The PDK used here is ASAP7 with modified .lib files: the timing, capacitance and power values were changed, while the .lef, .gds and wire RC files are unchanged. All results below are for the modified .lib, and differ from what the original PDK gives.

[config.mk]
export PLATFORM = asap7
export DESIGN_NAME = message_scroller
export DESIGN_NICKNAME = d
export VERILOG_FILES = /design/src/rtl/disp_pkg.sv /design/src/rtl/button_debounce.sv /design/src/rtl/message_scroller.sv
export SDC_FILE = /design/constraint.sdc
export NUM_CORES = 1
export LEC_CHECK = 0
export ABC_CLOCK_PERIOD_IN_PS = 490
export BUFFER_PORTS_ARGS = -buffer_cell BUFx4_ASAP7_75t_R
export CORE_MARGIN = 2.5
export CORE_UTILIZATION = 64
export CORNER = TC
export DETAILED_ROUTE_END_ITERATION = 6
export GPL_TIMING_DRIVEN = 0
export PLACE_DENSITY = 0.93
export SETUP_SLACK_MARGIN = 5.0
export SYNTH_ARGS = -nofsm -noshare
export SYNTH_HDL_FRONTEND = slang
export SYNTH_SLANG_ARGS = --single-unit
export TC_NLDM_LIB_FILES = /design/modified/asap7sc7p5t_AO_RVT_TT_nldm_211120.lib /design/modified/asap7sc7p5t_INVBUF_RVT_TT_nldm_220122.lib /design/modified/asap7sc7p5t_OA_RVT_TT_nldm_211120.lib /design/modified/asap7sc7p5t_SIMPLE_RVT_TT_nldm_211120.lib /design/modified/asap7sc7p5t_SEQ_RVT_TT_nldm_220123.lib
[constraint.sdc]
# times in ps, capacitances in fF
create_clock -name clk -period 490 [get_ports clk]
set_clock_uncertainty 20 [all_clocks]
set_input_delay 49 -clock clk [delete_from_list [all_inputs] [get_ports clk]]
set_output_delay 49 -clock clk [all_outputs]
set_load 3 [all_outputs]
[src/rtl/disp_pkg.sv]
// Constants and types shared by the message scroller and the seven-segment LED driver.
package disp_pkg;

   localparam int CHAR_W     = 4;
   localparam int NUM_DIGITS = 4;

   typedef enum logic {DB_STABLE, DB_COUNTING} db_state_t;

   // Digit k of a 16-digit message; digit 0 is the most significant nibble.
   function automatic logic [CHAR_W-1:0] msg_digit(input logic [63:0] msg, input logic [3:0] idx);
      return msg[63 - CHAR_W*int'(idx) -: CHAR_W];
   endfunction

endpackage

[src/rtl/button_debounce.sv]
// Two-flop synchronizer, counting debouncer and rising-edge detect for one raw push-button.
module button_debounce
   import disp_pkg::*;
#(
   parameter logic [15:0] DEBOUNCE_CYCLES = 16'd50000
) (
   input  logic clk,
   input  logic reset,
   input  logic raw_in,
   output logic level_out,
   output logic rise_pulse
);

   localparam int              CNT_W    = $clog2(DEBOUNCE_CYCLES);
   localparam logic [CNT_W-1:0] CNT_LAST = CNT_W'(DEBOUNCE_CYCLES - 16'd1);

   logic             r_sync1;
   logic             r_sync2;
   logic             r_level;
   logic             r_level_q;
   logic [CNT_W-1:0] r_cnt;
   db_state_t        r_state;

   // NOTE: every flop here uses <= so each one samples the values from before the edge.
   always_ff @(posedge clk) begin
      if (!reset) begin
         r_sync1   <= 1'b0;
         r_sync2   <= 1'b0;
         r_level   <= 1'b0;
         r_level_q <= 1'b0;
         r_cnt     <= '0;
         r_state   <= DB_STABLE;
      end else begin
         r_sync1   <= raw_in;
         r_sync2   <= r_sync1;
         r_level_q <= r_level;
         case (r_state)
            DB_STABLE: begin
               if (r_sync2 != r_level) begin
                  r_state <= DB_COUNTING;
                  r_cnt   <= CNT_W'(1);
               end else begin
                  r_cnt   <= '0;
               end
            end
            DB_COUNTING: begin
               // A sample matching the accepted level means the change was a glitch.
               if (r_sync2 == r_level) begin
                  r_state <= DB_STABLE;
                  r_cnt   <= '0;
               end else if (r_cnt == CNT_LAST) begin
                  r_level <= ~r_level;
                  r_state <= DB_STABLE;
                  r_cnt   <= '0;
               end else begin
                  r_cnt   <= r_cnt + CNT_W'(1);
               end
            end
            default: begin
               r_state <= DB_STABLE;
               r_cnt   <= '0;
            end
         endcase
      end
   end

   assign level_out  = r_level;
   assign rise_pulse = r_level & ~r_level_q;

endmodule

[src/rtl/message_scroller.sv]
// Presents a scrolling four-digit window of a fixed 16-digit hex message to the LED driver.
module message_scroller
   import disp_pkg::*;
#(
   parameter logic [63:0] MESSAGE         = 64'h0123456789ABCDEF,
   parameter logic [15:0] DEBOUNCE_CYCLES = 16'd50000,
   parameter logic [31:0] SCROLL_CYCLES   = 32'd25000000
) (
   input  logic              clk,
   input  logic              reset,
   input  logic              button,
   input  logic              auto_en,
   output logic [CHAR_W-1:0] char3,
   output logic [CHAR_W-1:0] char2,
   output logic [CHAR_W-1:0] char1,
   output logic [CHAR_W-1:0] char0,
   output logic [3:0]        offset,
   output logic              step_pulse
);

   localparam int               TICK_W      = $clog2(SCROLL_CYCLES);
   localparam logic [TICK_W-1:0] TICK_RELOAD = TICK_W'(SCROLL_CYCLES - 32'd1);

   logic              w_db_level;
   logic              w_db_rise;
   logic              w_btn_step;
   logic              w_tick;
   logic              w_step;
   logic [3:0]        w_next_offset;
   logic [TICK_W-1:0] r_tick_cnt;
   logic [3:0]        r_offset;
   logic              r_step_pulse;
   logic [CHAR_W-1:0] r_chars [NUM_DIGITS];

   button_debounce #(
      .DEBOUNCE_CYCLES (DEBOUNCE_CYCLES)
   ) u_debounce (
      .clk        (clk),
      .reset      (reset),
      .raw_in     (button),
      .level_out  (w_db_level),
      .rise_pulse (w_db_rise)
   );

   assign w_btn_step = w_db_rise & w_db_level;

   always_ff @(posedge clk) begin
      if (!reset || !auto_en || r_tick_cnt == '0) r_tick_cnt <= TICK_RELOAD;
      else                                         r_tick_cnt <= r_tick_cnt - TICK_W'(1);
   end

   assign w_tick        = auto_en && (r_tick_cnt == '0);
   // A press and a tick in the same cycle merge into a single advance.
   assign w_step        = w_btn_step | w_tick;
   assign w_next_offset = r_offset + 4'd1;

   always_ff @(posedge clk) begin
      if (!reset) begin
         r_offset     <= '0;
         r_step_pulse <= 1'b0;
         // NOTE: r_chars is a small flop array, not a RAM, so it can take a reset value.
         for (int i = 0; i < NUM_DIGITS; i++) r_chars[i] <= msg_digit(MESSAGE, 4'(i));
      end else begin
         r_step_pulse <= w_step;
         if (w_step) begin
            r_offset <= w_next_offset;
            for (int i = 0; i < NUM_DIGITS; i++) r_chars[i] <= msg_digit(MESSAGE, w_next_offset + 4'(i));
         end
      end
   end

   assign char3      = r_chars[0];
   assign char2      = r_chars[1];
   assign char1      = r_chars[2];
   assign char0      = r_chars[3];
   assign offset     = r_offset;
   assign step_pulse = r_step_pulse;

endmodule

[asap7_excerpts/config.mk]
# Some lines of asap7/config.mk
# A value set with ?= is a default, which the design's own settings replace.
export DONT_USE_CELLS          = *x1p*_ASAP7* *xp*_ASAP7*
export DONT_USE_CELLS          += SDF* ICG*
export IO_PLACER_H             ?= M4
export IO_PLACER_V             ?= M5
export PLACE_DENSITY ?= 0.60
export MIN_ROUTING_LAYER       ?= M2
export MIN_CLK_ROUTING_LAYER   ?= M4
export MAX_ROUTING_LAYER       ?= M7
[asap7_excerpts/tech.lef]
# Some lines of asap7/lef/asap7_tech_1x_201209.lef
LAYER M2
  TYPE ROUTING ;
  DIRECTION HORIZONTAL ;
  WIDTH 0.018 ;
  PITCH 0.045 0.036 ;
END M2
LAYER M3
  TYPE ROUTING ;
  DIRECTION VERTICAL ;
  PITCH 0.036 ;
  WIDTH 0.018 ;
END M3
LAYER M4
  TYPE ROUTING ;
  DIRECTION HORIZONTAL ;
  PITCH 0.048 ;
  WIDTH 0.024 ;
END M4
LAYER M5
  TYPE ROUTING ;
  DIRECTION VERTICAL ;
  PITCH 0.048 ;
  WIDTH 0.024 ;
END M5
LAYER M6
  TYPE ROUTING ;
  DIRECTION HORIZONTAL ;
  PITCH 0.064 ;
  WIDTH 0.032 ;
END M6
LAYER M7
  TYPE ROUTING ;
  DIRECTION VERTICAL ;
  PITCH 0.064 ;
  WIDTH 0.032 ;
  TYPE ROUTING ;
  DIRECTION VERTICAL ;
END M7
# Some lines of asap7/lef/asap7sc7p5t_28_R_1x_220121a.lef
SITE asap7sc7p5t
  CLASS CORE ;
  SIZE 0.054 BY 0.270 ;
END asap7sc7p5t
[asap7_excerpts/setRC.tcl]
# Some lines of asap7/setRC.tcl
# Resistance in kohm and capacitance in fF, per um of wire. Final timing uses extracted values instead.
set_layer_rc -layer M2 -resistance 4.62311E-02 -capacitance 1.84542E-01
set_layer_rc -layer M3 -resistance 3.63251E-02 -capacitance 1.53955E-01
set_layer_rc -layer M4 -resistance 2.03083E-02 -capacitance 1.89434E-01
set_layer_rc -layer M5 -resistance 1.93005E-02 -capacitance 1.71593E-01
set_layer_rc -layer M6 -resistance 1.18619E-02 -capacitance 1.76146E-01
set_layer_rc -layer M7 -resistance 1.25311E-02 -capacitance 1.47030E-01
set_wire_rc -signal -resistance 3.23151E-02 -capacitance 1.73323E-01
set_wire_rc -clock -resistance 5.13971E-02 -capacitance 1.44549E-01
[asap7_excerpts/modified/cells.lib]
/* modified .lib (not the original values) */
/* Excerpt of the modified library that the flow read. Cells: for some kinds of gate, the type with
   the most instances after synthesis (run 1). Some cells of the worst setup path after synthesis
   (run 1) are included. Delay tables are given for some arcs of that path, cut to the rows and
   columns near its slews and loads. Where several tables fit an arc's edges, the slowest sets its
   delay; tables that set no delay on this path are left out. Further tables are examples, with
   their first few index points only. Units and nominal conditions, the same in each file, are given
   once. Other cells, attributes and tables are omitted. */
/* /design/modified/asap7sc7p5t_AO_RVT_TT_nldm_211120.lib (modified) */
library (asap7sc7p5t_AO_RVT_TT_nldm_211120) {
  delay_model : table_lookup;
  capacitive_load_unit (1,ff);
  leakage_power_unit : "1pW";
  time_unit : "1ps";
  voltage_unit : "1V";
  input_threshold_pct_fall : 50;
  input_threshold_pct_rise : 50;
  nom_voltage : 0.7;
  output_threshold_pct_fall : 50;
  output_threshold_pct_rise : 50;
  slew_lower_threshold_pct_fall : 10;
  slew_lower_threshold_pct_rise : 10;
  slew_upper_threshold_pct_fall : 90;
  slew_upper_threshold_pct_rise : 90;
  lu_table_template (delay_template_7x7_x1) {
    variable_1 : input_net_transition;
    variable_2 : total_output_net_capacitance;
  }
  cell (AO21x1_ASAP7_75t_R) {
    area : 0.08748;
    leakage_power () {
      value : 75.2265;
    }
    pin (Y) {
      direction : output;
      function : "(A1 * A2) + (B)";
    }
    pin (A1) {
      direction : input;
      capacitance : 0.45038;
    }
    pin (A2) {
      direction : input;
      capacitance : 0.461716;
    }
    pin (B) {
      direction : input;
      capacitance : 0.462297;
    }
  }
  cell (AO32x1_ASAP7_75t_R) {
    area : 0.11664;
    pin (Y) {
      direction : output;
      function : "(A1 * A2 * A3) + (B1 * B2)";
      timing () {
        related_pin : "A3";
        timing_sense : positive_unate;
        timing_type : combinational;
        when : "(A1 * A2 * B1 * !B2)";
        cell_rise (delay_template_7x7_x1) {
          index_1 ("5, 10, 20");
          index_2 ("0.72, 1.44");
          values ( \
            "27.853, 32.4088", \
            "29.083, 33.6358", \
            "31.2159, 35.7601" \
          );
        }
      }
    }
    pin (A1) {
      direction : input;
      capacitance : 0.406943;
    }
    pin (A2) {
      direction : input;
      capacitance : 0.337666;
    }
    pin (A3) {
      direction : input;
      capacitance : 0.376915;
    }
    pin (B1) {
      direction : input;
      capacitance : 0.358871;
    }
    pin (B2) {
      direction : input;
      capacitance : 0.324918;
    }
  }
}
/* /design/modified/asap7sc7p5t_INVBUF_RVT_TT_nldm_220122.lib (modified) */
library (asap7sc7p5t_INVBUF_RVT_TT_nldm_211120) {
  lu_table_template (delay_template_7x7_x1) {
    variable_1 : input_net_transition;
    variable_2 : total_output_net_capacitance;
  }
  cell (BUFx2_ASAP7_75t_R) {
    area : 0.0729;
    leakage_power () {
      value : 66.8487;
    }
    pin (Y) {
      direction : output;
      function : "A";
    }
    pin (A) {
      direction : input;
      capacitance : 0.566336;
    }
  }
  cell (BUFx3_ASAP7_75t_R) {
    area : 0.08748;
    pin (Y) {
      direction : output;
      function : "A";
      timing () {
        related_pin : "A";
        timing_sense : positive_unate;
        timing_type : combinational;
        cell_rise (delay_template_7x7_x1) {
          index_1 ("10, 20");
          index_2 ("1.44, 2.88");
          values ( \
            "16.7658, 19.113", \
            "19.9913, 22.3152" \
          );
        }
      }
    }
    pin (A) {
      direction : input;
      capacitance : 0.667365;
    }
  }
  cell (BUFx6f_ASAP7_75t_R) {
    area : 0.1458;
    pin (Y) {
      direction : output;
      function : "A";
      timing () {
        related_pin : "A";
        timing_sense : positive_unate;
        timing_type : combinational;
        cell_rise (delay_template_7x7_x1) {
          index_1 ("10, 20, 40");
          index_2 ("2.88, 5.76, 11.52");
          values ( \
            "16.0915, 18.4597, 22.6331", \
            "19.331, 21.6896, 25.8456", \
            "24.2161, 26.6469, 30.8486" \
          );
        }
      }
    }
    pin (A) {
      direction : input;
      capacitance : 1.27504;
    }
  }
  cell (INVx1_ASAP7_75t_R) {
    area : 0.04374;
    leakage_power () {
      value : 18.9288;
    }
    pin (Y) {
      direction : output;
      function : "!A";
      timing () {
        related_pin : "A";
        timing_sense : negative_unate;
        timing_type : combinational;
        cell_rise (delay_template_7x7_x1) {
          index_1 ("5, 10, 20");
          index_2 ("0.72, 1.44");
          values ( \
            "5.94015, 8.46348", \
            "7.48145, 9.98967", \
            "9.97015, 13.131" \
          );
        }
      }
    }
    pin (A) {
      direction : input;
      capacitance : 0.51454;
    }
  }
}
/* /design/modified/asap7sc7p5t_OA_RVT_TT_nldm_211120.lib (modified) */
library (asap7sc7p5t_OA_RVT_TT_nldm_211120) {
  lu_table_template (delay_template_7x7_x1) {
    variable_1 : input_net_transition;
    variable_2 : total_output_net_capacitance;
  }
  cell (OA21x2_ASAP7_75t_R) {
    area : 0.10206;
    leakage_power () {
      value : 76.4635;
    }
    pin (Y) {
      direction : output;
      function : "(A1 * B) + (A2 * B)";
      timing () {
        related_pin : "A1";
        timing_sense : positive_unate;
        timing_type : combinational;
        cell_rise (delay_template_7x7_x1) {
          index_1 ("5, 10, 20");
          index_2 ("1.44, 2.88");
          values ( \
            "15.5658, 18.2874", \
            "16.6882, 19.4079", \
            "19.1311, 21.8095" \
          );
        }
      }
    }
    pin (A1) {
      direction : input;
      capacitance : 0.560231;
    }
    pin (A2) {
      direction : input;
      capacitance : 0.59074;
    }
    pin (B) {
      direction : input;
      capacitance : 0.578381;
    }
  }
}
/* /design/modified/asap7sc7p5t_SIMPLE_RVT_TT_nldm_211120.lib (modified) */
library (asap7sc7p5t_SIMPLE_RVT_TT_nldm_211120) {
  lu_table_template (delay_template_7x7_x1) {
    variable_1 : input_net_transition;
    variable_2 : total_output_net_capacitance;
  }
  power_lut_template (power_template_7x7_x1) {
    variable_1 : input_transition_time;
    variable_2 : total_output_net_capacitance;
  }
  cell (AND3x1_ASAP7_75t_R) {
    area : 0.08748;
    leakage_power () {
      value : 43.3268;
    }
    pin (Y) {
      direction : output;
      function : "(A * B * C)";
    }
    pin (A) {
      direction : input;
      capacitance : 0.583857;
    }
    pin (B) {
      direction : input;
      capacitance : 0.547485;
    }
    pin (C) {
      direction : input;
      capacitance : 0.546767;
    }
  }
  cell (AND5x2_ASAP7_75t_R) {
    area : 0.2916;
    pin (Y) {
      direction : output;
      function : "(A * B * C * D * E)";
      timing () {
        related_pin : "E";
        timing_sense : positive_unate;
        timing_type : combinational;
        cell_rise (delay_template_7x7_x1) {
          index_1 ("20, 40");
          index_2 ("5.76, 11.52");
          values ( \
            "47.965, 59.9093", \
            "50.7168, 62.6539" \
          );
        }
      }
    }
    pin (A) {
      direction : input;
      capacitance : 0.987441;
    }
    pin (B) {
      direction : input;
      capacitance : 0.939481;
    }
    pin (C) {
      direction : input;
      capacitance : 0.96804;
    }
    pin (D) {
      direction : input;
      capacitance : 0.938142;
    }
    pin (E) {
      direction : input;
      capacitance : 0.925585;
    }
  }
  cell (NAND2x1_ASAP7_75t_R) {
    area : 0.08748;
    leakage_power () {
      value : 36.4942;
    }
    pin (Y) {
      direction : output;
      function : "(!A) + (!B)";
      timing () {
        related_pin : "A";
        timing_sense : negative_unate;
        timing_type : combinational;
        cell_rise (delay_template_7x7_x1) {
          index_1 ("5, 10");
          index_2 ("0.72, 1.44, 2.88");
          values ( \
            "11.6224, 14.9423, 21.4175", \
            "13.5436, 16.9725, 23.4261" \
          );
        }
      }
      internal_power () {
        related_pin : "B";
        rise_power (power_template_7x7_x1) {
          index_1 ("5, 10");
          index_2 ("0.72, 1.44, 2.88");
          values ( \
            "0.209407, 0.217737, 0.224483", \
            "0.201168, 0.207695, 0.215244" \
          );
        }
      }
    }
    pin (A) {
      direction : input;
      capacitance : 0.930772;
    }
    pin (B) {
      direction : input;
      capacitance : 0.930911;
    }
  }
  cell (NOR2x1_ASAP7_75t_R) {
    area : 0.08748;
    leakage_power () {
      value : 43.4933;
    }
    pin (Y) {
      direction : output;
      function : "(!A * !B)";
      timing () {
        related_pin : "A";
        timing_sense : negative_unate;
        timing_type : combinational;
        cell_rise (delay_template_7x7_x1) {
          index_1 ("5, 10, 20");
          index_2 ("0.72, 1.44");
          values ( \
            "9.4011, 12.243", \
            "10.9242, 13.7885", \
            "13.3423, 16.5296" \
          );
        }
      }
    }
    pin (A) {
      direction : input;
      capacitance : 0.831129;
    }
    pin (B) {
      direction : input;
      capacitance : 0.844259;
    }
  }
  cell (OR2x2_ASAP7_75t_R) {
    area : 0.08748;
    leakage_power () {
      value : 61.5763;
    }
    pin (Y) {
      direction : output;
      function : "(A) + (B)";
      timing () {
        related_pin : "A";
        timing_sense : positive_unate;
        timing_type : combinational;
        cell_rise (delay_template_7x7_x1) {
          index_1 ("5, 10");
          index_2 ("1.44, 2.88");
          values ( \
            "16.2604, 19.2253", \
            "17.8108, 20.7898" \
          );
        }
      }
    }
    pin (A) {
      direction : input;
      capacitance : 0.532053;
    }
    pin (B) {
      direction : input;
      capacitance : 0.546802;
    }
  }
  cell (XOR2x2_ASAP7_75t_R) {
    area : 0.16038;
    leakage_power () {
      value : 88.5391;
    }
    pin (Y) {
      direction : output;
      function : "(A * !B) + (!A * B)";
      timing () {
        related_pin : "A";
        timing_sense : positive_unate;
        timing_type : combinational;
        when : "!B";
        cell_rise (delay_template_7x7_x1) {
          index_1 ("5, 10, 20");
          index_2 ("1.44, 2.88");
          values ( \
            "21.5015, 25.1481", \
            "22.6275, 26.2716", \
            "24.7153, 28.3424" \
          );
        }
      }
      internal_power () {
        related_pin : "B";
        when : "!A";
        rise_power (power_template_7x7_x1) {
          index_1 ("5, 10");
          index_2 ("1.44, 2.88, 5.76");
          values ( \
            "0.360467, 0.37174, 0.386151", \
            "0.355366, 0.367261, 0.381872" \
          );
        }
      }
    }
    pin (A) {
      direction : input;
      capacitance : 0.95767;
    }
    pin (B) {
      direction : input;
      capacitance : 1.01091;
    }
  }
}
/* /design/modified/asap7sc7p5t_SEQ_RVT_TT_nldm_220123.lib (modified) */
library (asap7sc7p5t_SEQ_RVT_TT_nldm_220123) {
  lu_table_template (delay_template_7x7) {
    variable_1 : input_net_transition;
    variable_2 : total_output_net_capacitance;
  }
  power_lut_template (passive_power_template_7x1) {
    variable_1 : input_transition_time;
  }
  cell (DFFHQNx1_ASAP7_75t_R) {
    area : 0.2916;
    leakage_power () {
      value : 98.7869;
    }
    pin (QN) {
      direction : output;
      function : "IQN";
      timing () {
        related_pin : "CLK";
        timing_sense : non_unate;
        timing_type : rising_edge;
        cell_rise (delay_template_7x7) {
          index_1 ("5, 10");
          index_2 ("1.44, 2.88, 5.76");
          values ( \
            "40.8892, 47.159, 57.672", \
            "42.2569, 48.528, 59.0395" \
          );
        }
      }
    }
    pin (CLK) {
      direction : input;
      capacitance : 0.560188;
      internal_power () {
        when : "(!D * !QN)";
        fall_power (passive_power_template_7x1) {
          index_1 ("5, 10, 20");
          values ( \
            "0.717296, 0.713006, 0.705632" \
          );
        }
      }
    }
    pin (D) {
      direction : input;
      capacitance : 0.65941;
    }
    ff (IQN,IQNN) {
      clocked_on : "CLK";
      next_state : "!D";
    }
  }
}
The following results are with the modified .lib, not the original.
Word level (Yosys, flattened, before mapping)
Memories as Yosys holds them, arrays and structs flattened.
Cells that the tools add are included.
{"block": "totals", "reg_bits": 51, "mem_bits_rw": 16, "in_bits": 4, "output_inout_bits": 21, "word_cells": 61, "memories": 1}
{"memory": "r_chars", "words": 4, "word_bits": 4, "read_ports": 4, "rd_ports_with_merged_regs": 0, "write_ports": 4, "line_no": "message_scroller.sv:33", "rtl": "logic [CHAR_W-1:0] r_chars [NUM_DIGITS];"}
{"block": "classes", "add_sub_neg": 10, "n_eq_ne": 3, "shift": 4, "n_mux": 16, "bitwise": 11, "reduce_logical": 7}
{"operator": "$shiftx A67 B7 Y4 const A", "n": 4}
{"operator": "$mux W16", "n": 2}
{"operator": "$pmux W16 S2", "n": 1}
{"operator": "$sub A6 B6 Y7 const A", "n": 4}
{"operator": "$logic_not A25 Y1", "n": 1}
{"operator": "$sub A25 B1 Y25 const B", "n": 1}
{"operator": "$add A16 B1 Y16 const B", "n": 1}
{"operator": "$eq A16 B16 Y1 const B", "n": 1}
{"operator": "$mux W4", "n": 4}
{"operator": "$add A4 B1 Y4 const B", "n": 2}
{"operator": "$add A4 B2 Y4 const B", "n": 2}
{"operator": "$mux W1", "n": 8}
{"operator": "$or A1 B1 Y1", "n": 5}
{"operator": "$not A1 Y1", "n": 4}
{"operator": "$reduce_and A3 Y1", "n": 1}
{"operator": "$and A1 B1 Y1", "n": 2}
{"operator": "$logic_not A1 Y1", "n": 2}
{"operator": "$logic_or A1 B1 Y1", "n": 2}
{"operator": "$pmux W1 S2", "n": 1}
{"operator": "$eq A1 B1 Y1", "n": 1}
{"operator": "$logic_and A1 B1 Y1", "n": 1}
{"operator": "$ne A1 B1 Y1", "n": 1}

Longest topological paths before layout
Gate-level depths: netlist (run 1).
{"block": "depth", "ltp_word": 8, "mapped_depth": 7}

Modules after synthesis
Synthesis (run 1) repeated with hierarchy kept, for this count alone.
{"block": "unflattened", "cells_unflattened": 356, "hier_area_um2": 48.172}
{"mod": "message_scroller", "instances": 1, "cells_per_inst": 259, "area_each_um2": 34.628, "seq_area_each_um2": 12.830}
{"mod": "button_debounce", "instances": 1, "cells_per_inst": 97, "area_each_um2": 13.545, "seq_area_each_um2": 6.124}

Least setup slack after synthesis (run 1)
No wires, ideal clock.
{"block": "synth_path", "path_kind": "register -> register", "from": "register r_tick_cnt[11]", "to": "memory r_chars[1][3]", "arrival_ps": 260.3, "required_ps": 458.8, "setup_slack_ps": 198.5, "path_stages_with_launch": 8, "path_buffers": 2, "period_less_slack_ps": 291.5, "cell_sequence": "DFFHQNx1 -> AND5x2 -> AND5x2 -> AO32x1 -> BUFx6f -> AND2x4 -> AO32x1 -> BUFx3"}
{"item": "start: declaration", "line_no": "message_scroller.sv:30", "rtl": "logic [TICK_W-1:0] r_tick_cnt;"}
{"item": "start signal: assignment", "line_no": "message_scroller.sv:49", "rtl": "else r_tick_cnt <= r_tick_cnt - TICK_W'(1);"}
{"item": "end: declaration", "line_no": "message_scroller.sv:33"}

The excerpt's cells in the synthesized netlist (run 1)
{"cell_type": "DFFHQNx1", "n": 65, "total_area_um2": 18.954}
{"cell_type": "NAND2x1", "n": 31, "total_area_um2": 2.712}
{"cell_type": "AND3x1", "n": 29, "total_area_um2": 2.537}
{"cell_type": "INVx1", "n": 29, "total_area_um2": 1.268}
{"cell_type": "XOR2x2", "n": 17, "total_area_um2": 2.726}
{"cell_type": "AO21x1", "n": 10, "total_area_um2": 0.875}
{"cell_type": "BUFx2", "n": 10, "total_area_um2": 0.729}
{"cell_type": "OR2x2", "n": 7, "total_area_um2": 0.612}
{"cell_type": "NOR2x1", "n": 6, "total_area_um2": 0.525}
{"cell_type": "OA21x2", "n": 5, "total_area_um2": 0.510}
{"cell_type": "AO32x1", "n": 3, "total_area_um2": 0.350}
{"cell_type": "AND5x2", "n": 2, "total_area_um2": 0.583}
{"cell_type": "BUFx6f", "n": 2, "total_area_um2": 0.292}
{"cell_type": "BUFx3", "n": 2, "total_area_um2": 0.175}
{"cell_type": "other types (19)", "n": 73, "total_area_um2": 8.821}
{"cell_type": "all cells", "n": 291, "total_area_um2": 41.670}

Slew, load and delay along the worst setup path after synthesis (run 1)
No wires, ideal clock.
{"block": "synth_path_start", "path_kind": "register -> register", "launch_clk_at_ps": 0.0}
{"cell_type": "DFFHQNx1", "arc": "CLK->QN", "edges": "rise->rise", "in_slew_ps": 0.0, "load_fF": 3.92, "cell_delay_ps": 49.6, "out_arrival_ps": 49.6}
{"cell_type": "AND5x2", "arc": "A->Y", "edges": "rise->rise", "in_slew_ps": 36.1, "load_fF": 5.63, "cell_delay_ps": 44.0, "out_arrival_ps": 93.6}
{"cell_type": "AND5x2", "arc": "E->Y", "edges": "rise->rise", "in_slew_ps": 31.5, "load_fF": 1.62, "cell_delay_ps": 41.0, "out_arrival_ps": 134.5}
{"cell_type": "AO32x1", "arc": "A3->Y", "edges": "rise->rise", "in_slew_ps": 16.1, "load_fF": 1.27, "cell_delay_ps": 33.9, "out_arrival_ps": 168.4}
{"cell_type": "BUFx6f", "arc": "A->Y", "edges": "rise->rise", "in_slew_ps": 22.3, "load_fF": 7.91, "cell_delay_ps": 23.8, "out_arrival_ps": 192.2}
{"cell_type": "AND2x4", "arc": "B->Y", "edges": "rise->rise", "in_slew_ps": 15.8, "load_fF": 3.91, "cell_delay_ps": 21.2, "out_arrival_ps": 213.4}
{"cell_type": "AO32x1", "arc": "A3->Y", "edges": "rise->rise", "in_slew_ps": 12.6, "load_fF": 0.67, "cell_delay_ps": 29.3, "out_arrival_ps": 242.7}
{"cell_type": "BUFx3", "arc": "A->Y", "edges": "rise->rise", "in_slew_ps": 16.6, "load_fF": 0.66, "cell_delay_ps": 17.6, "out_arrival_ps": 260.3}
{"block": "synth_capture", "arrival_ps": 260.3, "required_ps": 458.8, "setup_slack_ps": 198.5}

The following results are with the modified .lib, not the original.
==> flow_results.org, run 1 <==
** Setup path
- Across all register-to-register paths, the minimum setup slack is 178 ps.
- Capture instance of the worst register-to-register path :: r_chars[1][3]$_SDFFCE_PN0P_
- STA puts the critical path data arrival time at 347 ps.
- Required @ worst endpoint :: 525 ps
- Buffers and inverters on the worst path :: 2
- STA classifies the critical path startpoint as a flop.
- Critical path destination :: r_chars[1][3]$_SDFFCE_PN0P_
- Of all nets on the critical path, the largest fanout is 10.
- Setup crit end kind :: flop
- The critical path crosses 7 cells after its start point.
- For this design, the slowest cell found on the critical path is DFFHQNx1_ASAP7_75t_R.
- In this run the worst setup path begins at r_tick_cnt[11]$_SDFF_PP1_.
- Delay of the slowest cell on the worst path :: 60 ps
- Worst R2R Path Depth :: 7
- Startpoint of the worst-slack reg-to-reg timing path :: r_tick_cnt[11]$_SDFF_PP1_
- Critical path, cell by cell :: AND5x2 -> AND5x2 -> AO32x1 -> BUFx6f -> AND2x4 -> AO32x1 -> BUFx3
- The setup path with the least slack is of type flop to flop.
- Grouping stages by cell kind, the critical path spends the most delay in simple AND/OR/NAND/NOR gates.

** Placement
- Count of input and output buffers :: 24
- Routability congestion estimate from global placement :: roughly 0.52
- Placed cells :: around 370
- Hpwl dp :: roughly 460 um

** Pwr
- Clock network fraction of total power :: 32.4%
- Proportion of power drawn by combinational gates :: 2.3%
- Sequential cells burn 65.2% of the power.
- IR analysis of the VDD net gives a maximum drop of 1650 uV.
- The design draws ~300 uW.
- Net switching share of the total power :: a little under a quarter
- Static Leakage :: 20.8 nW
- Power Density :: ~6300 nW/um^2
- The internal power of the cells totals 231 uW.
- For this design the total switching power over the nets is 68.4 uW.

** Flow run
- Total of max-cap violations :: 0

** Clock network
- Post-CTS timing repair inserted 0 buffers for setup.
- Post-CTS resize count :: 0
- CTS tree :: built
- CTS Buffer Depth :: 2
- The number of clock buffers added by TritonCTS is 9.
- The H-tree was split into 3 levels.
- The later pin in the worst-skew pair is clocked with a latency of 65 ps.
- Buffers inserted to repair hold after CTS numbered 2.
- Clock-pin slew was measured on the worst setup and hold paths at 36 ps.
- TritonCTS Sinks :: 65
- In this run the clock root is driven by a BUFx2_ASAP7_75t_R.

** STA
- Slew @ Worst Pin :: 53.8 ps
- Dividing the final minimum period by the clock period gives 63.6%.
- Final setup violating endpoints :: 0
- Timing would allow up to about 3200 MHz.
- Setup TNS :: 0 ps
- Setup repair after global routing missed its margin :: no
- Period minus WS final :: 312 ps
- Hold Fails Final Rpt :: 0
- In this run the tightest slew margin relative to its limit is roughly 83%.
- Number of max-slew violations in the final report :: 0

** Route
- Total DRC errors in the routed layout :: 0
- Detail-routed net length per standard cell :: about 1.5 um
- Final ANT Viol Nets :: 0
- The first routing iteration left 45 violations.
- Total vias in the final route :: 2489
- Routed vias/inst :: ~6.4
- Wires add up to 601 um.
- The first TritonRoute pass finished after 2 iterations.

** Cells and area
- Most common library cell in the layout ignoring fill and taps :: DFFHQNx1_ASAP7_75t_R
- Non-filler instance count after layout :: 391
- Of the cells placed in the final design, the portion with a size suffix greater than 1 is 35.1%.
- After the last flow step, the layout net total stands at 332.
- The area growth from synthesis to layout is 13.5%.
- Antenna cell count :: 0
- Top library cells by usage in the layout, fill and taps aside :: DFFHQNx1_ASAP7_75t_R (65), NAND2x1_ASAP7_75t_R (31), INVx1_ASAP7_75t_R (29), AND3x1_ASAP7_75t_R (29), BUFx4_ASAP7_75t_R (24)

** Die
- Measured along the y axis, the die boundary spans 13.1 um.
- Die ar. :: 171 um^2
- Placeable Area :: 62.6 um^2
- The die is 13.1 um wide.
- The initial utilization of the core area, before any placement, comes to 66.6%.
- Number of top-level pins :: 25
- Core Rows :: 29

** Synthesis
- Library cells used by synthesis :: 33
- Mean Syn Cell Area :: around 0.14 um^2
- Synth warn :: 1
- In the post-synthesis netlist, the biggest area contributors are DFFHQNx1_ASAP7_75t_R (45%), XOR2x2_ASAP7_75t_R (6.5%), NAND2x1_ASAP7_75t_R (6.5%), AND3x1_ASAP7_75t_R (6.1%), XNOR2x2_ASAP7_75t_R (3.1%).
- Flip-flop and latch count after synthesis :: 65
- Flip-flop cell with the highest count after synthesis :: DFFHQNx1_ASAP7_75t_R
- Synthesis produced a netlist with a net count of 295.
- After synthesis the cells add up to 41.7 um^2.
- DFFHQNx1_ASAP7_75t_R takes more of the synthesized area than any other cell.
- Counting every instance in the synthesized netlist gives around 290.
- After synthesis, the share of flip-flops with an asynchronous set or reset is 0%.
- Sequential element share of the synthesized area :: 45.5%
- The top cell type by area accounts for 45.5% of the synthesized area.

** Outcome
- The run finished with clean final reports.

** GRT
- Across every metal layer, demand over resource in global routing totals 4.52%.
- Total congestion overflow :: 0
- The first global-routing pass estimated 1000 um of wire.
- The number of global-route vias before repair is 2324.
- Entering global routing, the biggest net connects 12 pins.

** Hold path
- Hold Path Class :: input port to flop
==> worst min path at each step <==
stage / cells past startpoint / end / slack, ps / from
floorplan: 1 / u_debounce.r_sync2$_SDFF_PN0_ / 19 / u_debounce.r_sync1$_SDFF_PN0_
finish: 3 / u_debounce.r_sync1$_SDFF_PN0_ / 5 / button
CTS: 3 / u_debounce.r_sync1$_SDFF_PN0_ / 3 / button
global route: 3 / u_debounce.r_sync1$_SDFF_PN0_ / 0.2 / button
global placement: 1 / u_debounce.r_sync2$_SDFF_PN0_ / 19 / u_debounce.r_sync1$_SDFF_PN0_
detailed placement: 1 / u_debounce.r_sync2$_SDFF_PN0_ / 20 / u_debounce.r_sync1$_SDFF_PN0_
==> worst reg2reg max path: stages, from the launching register on <==
cell and delay (ps):
DFFHQNx1_ASAP7_75t_R 60, AND5x2_ASAP7_75t_R 48, AND5x2_ASAP7_75t_R 44, AO32x1_ASAP7_75t_R 35
BUFx6f_ASAP7_75t_R 25, AND2x4_ASAP7_75t_R 24, AO32x1_ASAP7_75t_R 31, BUFx3_ASAP7_75t_R 18
==> cell families (layout without fill, tap and decap cells) <==
logic type             Yosys count  after routing  share of synthesized area (%)
AND/OR/NAND/NOR                118            118                           27.4
XOR/XNOR                        26             26                           10.0
buffers and inverters           44             86                           6.54
flip-flops                      65             65                           45.5
AO/OA/AOI/OAI                   38             38                           10.5
==> stage by stage <==
step / utilization [%] / hold slack, ps / cell area [um^2] / worst slack [ps]
after detailed placement: 73.2 / 20.2 / 45.8 / 185
final: 75.6 / 5.43 / 47.3 / 178
after global routing: 75.6 / 0.235 / 47.3 / 168
after CTS: 75.6 / 3.49 / 47.3 / 179
after global placement: 73.2 / 19.5 / 45.8 / 187
after floorplan: - / 18.8 / 41.7 / 198
==> cell type report <==
type / instances / area (um^2)
well taps: 58 / 1.69
inverters: 29 / 1.27
repair buffers: 26 / 2.60
clock inverters: 5 / 0.481
clock buffers: 11 / 0.846
plain buffers: 15 / 1.46
fillers: 287 / 15.3
flip-flops and latches: 65 / 19.0
multi-input cells: 182 / 20.0
==> cell usage after synthesis, types with 6 or more instances <==
cell type              n
AND2x2_ASAP7_75t_R    11
AND3x1_ASAP7_75t_R    29
AND4x1_ASAP7_75t_R    10
AO21x1_ASAP7_75t_R    10
AO22x2_ASAP7_75t_R     7
BUFx2_ASAP7_75t_R     10
DFFHQNx1_ASAP7_75t_R  65
INVx1_ASAP7_75t_R     29
NAND2x1_ASAP7_75t_R   31
NOR2x1_ASAP7_75t_R     6
OR2x2_ASAP7_75t_R      7
OR3x1_ASAP7_75t_R      7
XNOR2x2_ASAP7_75t_R    8
XOR2x2_ASAP7_75t_R    17
==> flip-flops by register name, indices dropped and copies added (netlist names) <==
name	cells
r_chars	14
u_debounce.r_cnt	16
u_debounce.r_sync1	1
u_debounce.r_sync2	1
step_pulse	1
u_debounce.r_level_q	1
u_debounce.level_out	1
r_tick_cnt	25
u_debounce.r_state	1
offset	4
==> per-layer routing <==
layer	wire length, um	vias up	global-route usage [%]	share of wire (%)
M7	0	-	0	0
M6	0	0	0	0
M5	14	0	1.81	2.3
M4	45	15	1.49	7.5
M3	280	87	8.38	47
M2	260	1332	10.3	43
M1	-	1055	-	-
==> power by group through the flow <==
stage	combinational (mW)	clock (mW)	sequential (mW)
finish	0.00703	0.0971	0.195
global route	0.00730	0.103	0.195
detailed placement	0.00672	0	0.204
global placement	0.00662	0	0.204
CTS	0.00705	0.0975	0.195
floorplan	0.00523	0	0.204
Note: power is estimated with default switching activity, not from simulation.
==> run 2, diff against run 1 <==
Settings changed: ABC_CLOCK_PERIOD_IN_PS 490 to 310, CORE_UTILIZATION 64 to 59, PLACE_DENSITY 0.93 to 0.87.
Clock period 490 ps to 310 ps, I/O delays scaled along.
The following results are with the modified .lib, not the original.
==> run 2 against run 1 <==
Maximum frequency rose by 5.0%. Largest cell class unchanged. Total power rose by 59%. Clock power rose by 60%. Global-route usage fell by 0.061 points. Die area rose by 5.2%. Critical endpoint is now r_chars[0][1]$_SDFFCE_PN0P_. First-iteration DRC count rose by 67%.
==> flow_results.org, run 2 (same netlist as run 1, synthesis figures left out) <==
** Outcome
- Status :: completed

** GRT
- The first global-routing pass estimated 1060 um of wire.
- Global routing consumed, over all layers together, 4.46% of the routing resources.
- After global routing the overflow that remains totals 0.
- Number of global-route vias before repair :: between 2000 and 2500
- Largest net degree at the start of global routing :: 12

** Placement
- Routability congestion estimate from global placement :: 0.541
- Placement-stage worst setup slack :: 5.03 ps
- During placement, the flow inserted port buffers numbering 24.
- After detailed placement, the total cell area comes to 45.9 um^2.
- After legalization and detailed placement, the total HPWL measured 462 um.

** Hold path
- The path with the worst hold slack has its endpoint at u_debounce.r_state$_SDFF_PN0_.
- Along the worst hold path, the cell count comes to 4.
- The worst hold path begins at reset.
- Hold Path Class :: input port to flop

** Flow run
- The tool flagged a number of max-cap violations equal to 0.

** Route
- Final wirelength :: 645 um
- Total iterations of the first detailed-routing run :: 4
- The first routing iteration left 75 violations.
- Wire length on M2 :: around 270 um
- M4 routed wirelength :: 39 um
- Final ANT Viol Nets :: 0
- Using the TritonRoute via totals, the vias-per-cell ratio works out to around 6.3.
- Max layer used :: M5
- After detailed routing, the number of remaining DRC violations is 0.
- Summing over every cut layer, the via total after detailed routing is 2564.
- Detail-routed net length per standard cell :: 1.59 um
- Summed over all nets, wire length on M3 after detailed routing comes to 310 um.

** Clock network
- In this run, CTS created clock tree buffers numbering 9.
- Clock network latency to the later pin of the worst-skew pair :: 65 ps
- Clock-pin slew was measured on the worst setup and hold paths at 40 ps.
- CTS built an H-tree with a depth of 3.
- The root buffer cell chosen for the clock tree is BUFx2_ASAP7_75t_R.
- The tree built by TritonCTS fans out to 65 sinks.
- CTS tree :: built
- CTS Buffer Depth :: 2

** STA
- In this run the tightest slew margin relative to its limit is between 80% and 90%.
- Setup TNS :: 0 ps
- Post-route fraction of the period consumed by the critical path :: 95.8%
- Number of max-slew violations in the final report :: 0
- Setup slack closes at 13.2 ps.
- Setup repair after global routing missed its margin :: no
- Slew @ Worst Pin :: 55.7 ps
- Worst hold slack across all endpoints :: 8.85 ps
- For this run, the top clock speed supported by timing is 3370 MHz.
- Period minus WS final :: approximately 300 ps
- Final setup violating endpoints :: 0
- Hold Fails Final Rpt :: 0

** Cells and area
- Finished Cell Area :: 48.7 um^2
- Top library cells by usage in the layout, fill and taps aside :: DFFHQNx1_ASAP7_75t_R (65), NAND2x1_ASAP7_75t_R (31), INVx1_ASAP7_75t_R (29), AND3x1_ASAP7_75t_R (27), BUFx2_ASAP7_75t_R (25)
- Total Nets Final :: 345
- The register with the most flip-flops in the layout has 25 of them.
- The largest registers in the layout are r_tick_cnt (25), u_debounce.r_cnt (16), r_chars (14).
- Ranked by flip-flop count, first place goes to r_tick_cnt.
- Share of final-layout standard cells stronger than drive strength 1 :: 38.4%
- 0 antenna diodes ended up in the layout.
- The library cell used most frequently in the layout, excluding fill and tap cells, is DFFHQNx1_ASAP7_75t_R.
- The area growth from synthesis to layout is 17.0%.

** Die
- Placeable Area :: 67.4 um^2
- For this configuration, the core starts out at a cell density of around three fifths.
- Chip Width :: 13.4 um
- The floorplan step defined a die boundary enclosing 180 um^2.
- Row generation in the floorplan step produced 30 rows.
- Die height :: 13.4 um
- 25 I/O pins were placed.

** Setup path
- For this run, the slowest stage of the critical path takes 58 ps.
- Data arrives at the worst endpoint at 330 ps.
- Startpoint of the worst-slack reg-to-reg timing path :: r_tick_cnt[21]$_SDFF_PP1_
- The slowest stage of the critical path is the DFFHQNx1_ASAP7_75t_R cell.
- Class of the most critical setup path :: flop to flop
- Capture instance of the worst register-to-register path :: r_chars[0][1]$_SDFFCE_PN0P_
- Setup crit end kind :: flop
- Critical path, cell by cell :: AND4x1 -> AND5x2 -> AO32x1 -> BUFx6f -> AND2x4 -> BUFx12f -> AO22x2
- Setup slack on the worst reg-to-reg path comes out at about 13 ps.
- Worst-path maximum fanout :: 10
- Kind of launch point of the worst setup path :: flop
- STA puts the critical path data required time at around 340 ps.
- Worst R2R Path Depth :: 7

** Pwr
- In this run the static leakage power is 21.9 nW.
- IR analysis of the VDD net gives a maximum drop of between 2000 and 3000 uV.
- Summing internal, switching and leakage power gives 476 uW.
- For this design the ratio of total power to cell area is 9770 nW/um^2.
==> run 2: metrics by stage <==
step                      instances  utilization, %
after floorplan                 291               -
after global placement          375            68.1
after detailed placement        375            68.1
after CTS                       398            70.9
after global routing            406            72.4
final                           406            72.4
==> run 2: worst max path at each step <==
stage / cells after the start / start / to
floorplan: 7 / r_tick_cnt[11]$_SDFF_PP1_ / r_chars[1][3]$_SDFFCE_PN0P_
global placement: 7 / r_tick_cnt[0]$_SDFF_PP1_ / r_chars[0][1]$_SDFFCE_PN0P_
detailed placement: 7 / r_tick_cnt[0]$_SDFF_PP1_ / r_chars[0][1]$_SDFFCE_PN0P_
CTS: 7 / r_tick_cnt[14]$_SDFF_PP1_ / r_chars[1][3]$_SDFFCE_PN0P_
global route: 7 / r_tick_cnt[21]$_SDFF_PP1_ / r_chars[0][0]$_SDFFCE_PN0P_
finish: 7 / r_tick_cnt[21]$_SDFF_PP1_ / r_chars[0][1]$_SDFFCE_PN0P_
==> run 2: final cells by class <==
type | instances | area [um^2]
multi-input cells | 182 | 20.3
plain buffers | 15 | 1.46
flip-flops and latches | 65 | 19.0
clock inverters | 5 | 0.481
inverters | 29 | 1.27
fillers | 321 | 18.6
clock buffers | 11 | 0.846
well taps | 60 | 1.75
repair buffers | 39 | 3.69
==> run 2: timing repair <==
item | 4_1_cts | 5_1_grt
hold buffers | 5 | 0
setup buffers | 2 | 8
resized for setup | 1 | 3
cloned | 0 | 0
hold endpoints to repair | 6 | 0
setup endpoints to repair | 19 | 23
pin swaps | 0 | 1
==> run 2: report_power, final <==
group / internal (mW) / leakage [nW] / switching, mW / total (mW)
registers: 0.308 / 6.06 / 0.000831 / 0.309
logic: 0.00662 / 15.3 / 0.00580 / 0.0124
clock network: 0.0517 / 0.619 / 0.103 / 0.155
total: 0.366 / 21.9 / 0.110 / 0.476
==> run 2: critical path: cells and delay by family (launching register included) <==
family	cells	cell delay (ps)
compound gates	2	60
buf+inv	2	43
flops	1	58
simple gates	3	101
==> run 2: layer usage <==
metal,GRT usage [%],vias to the layer above
M7,0,-
M6,0,0
M5,2.05,0
M4,1.35,19
M3,8.54,95
M2,9.74,1368
M1,-,1082
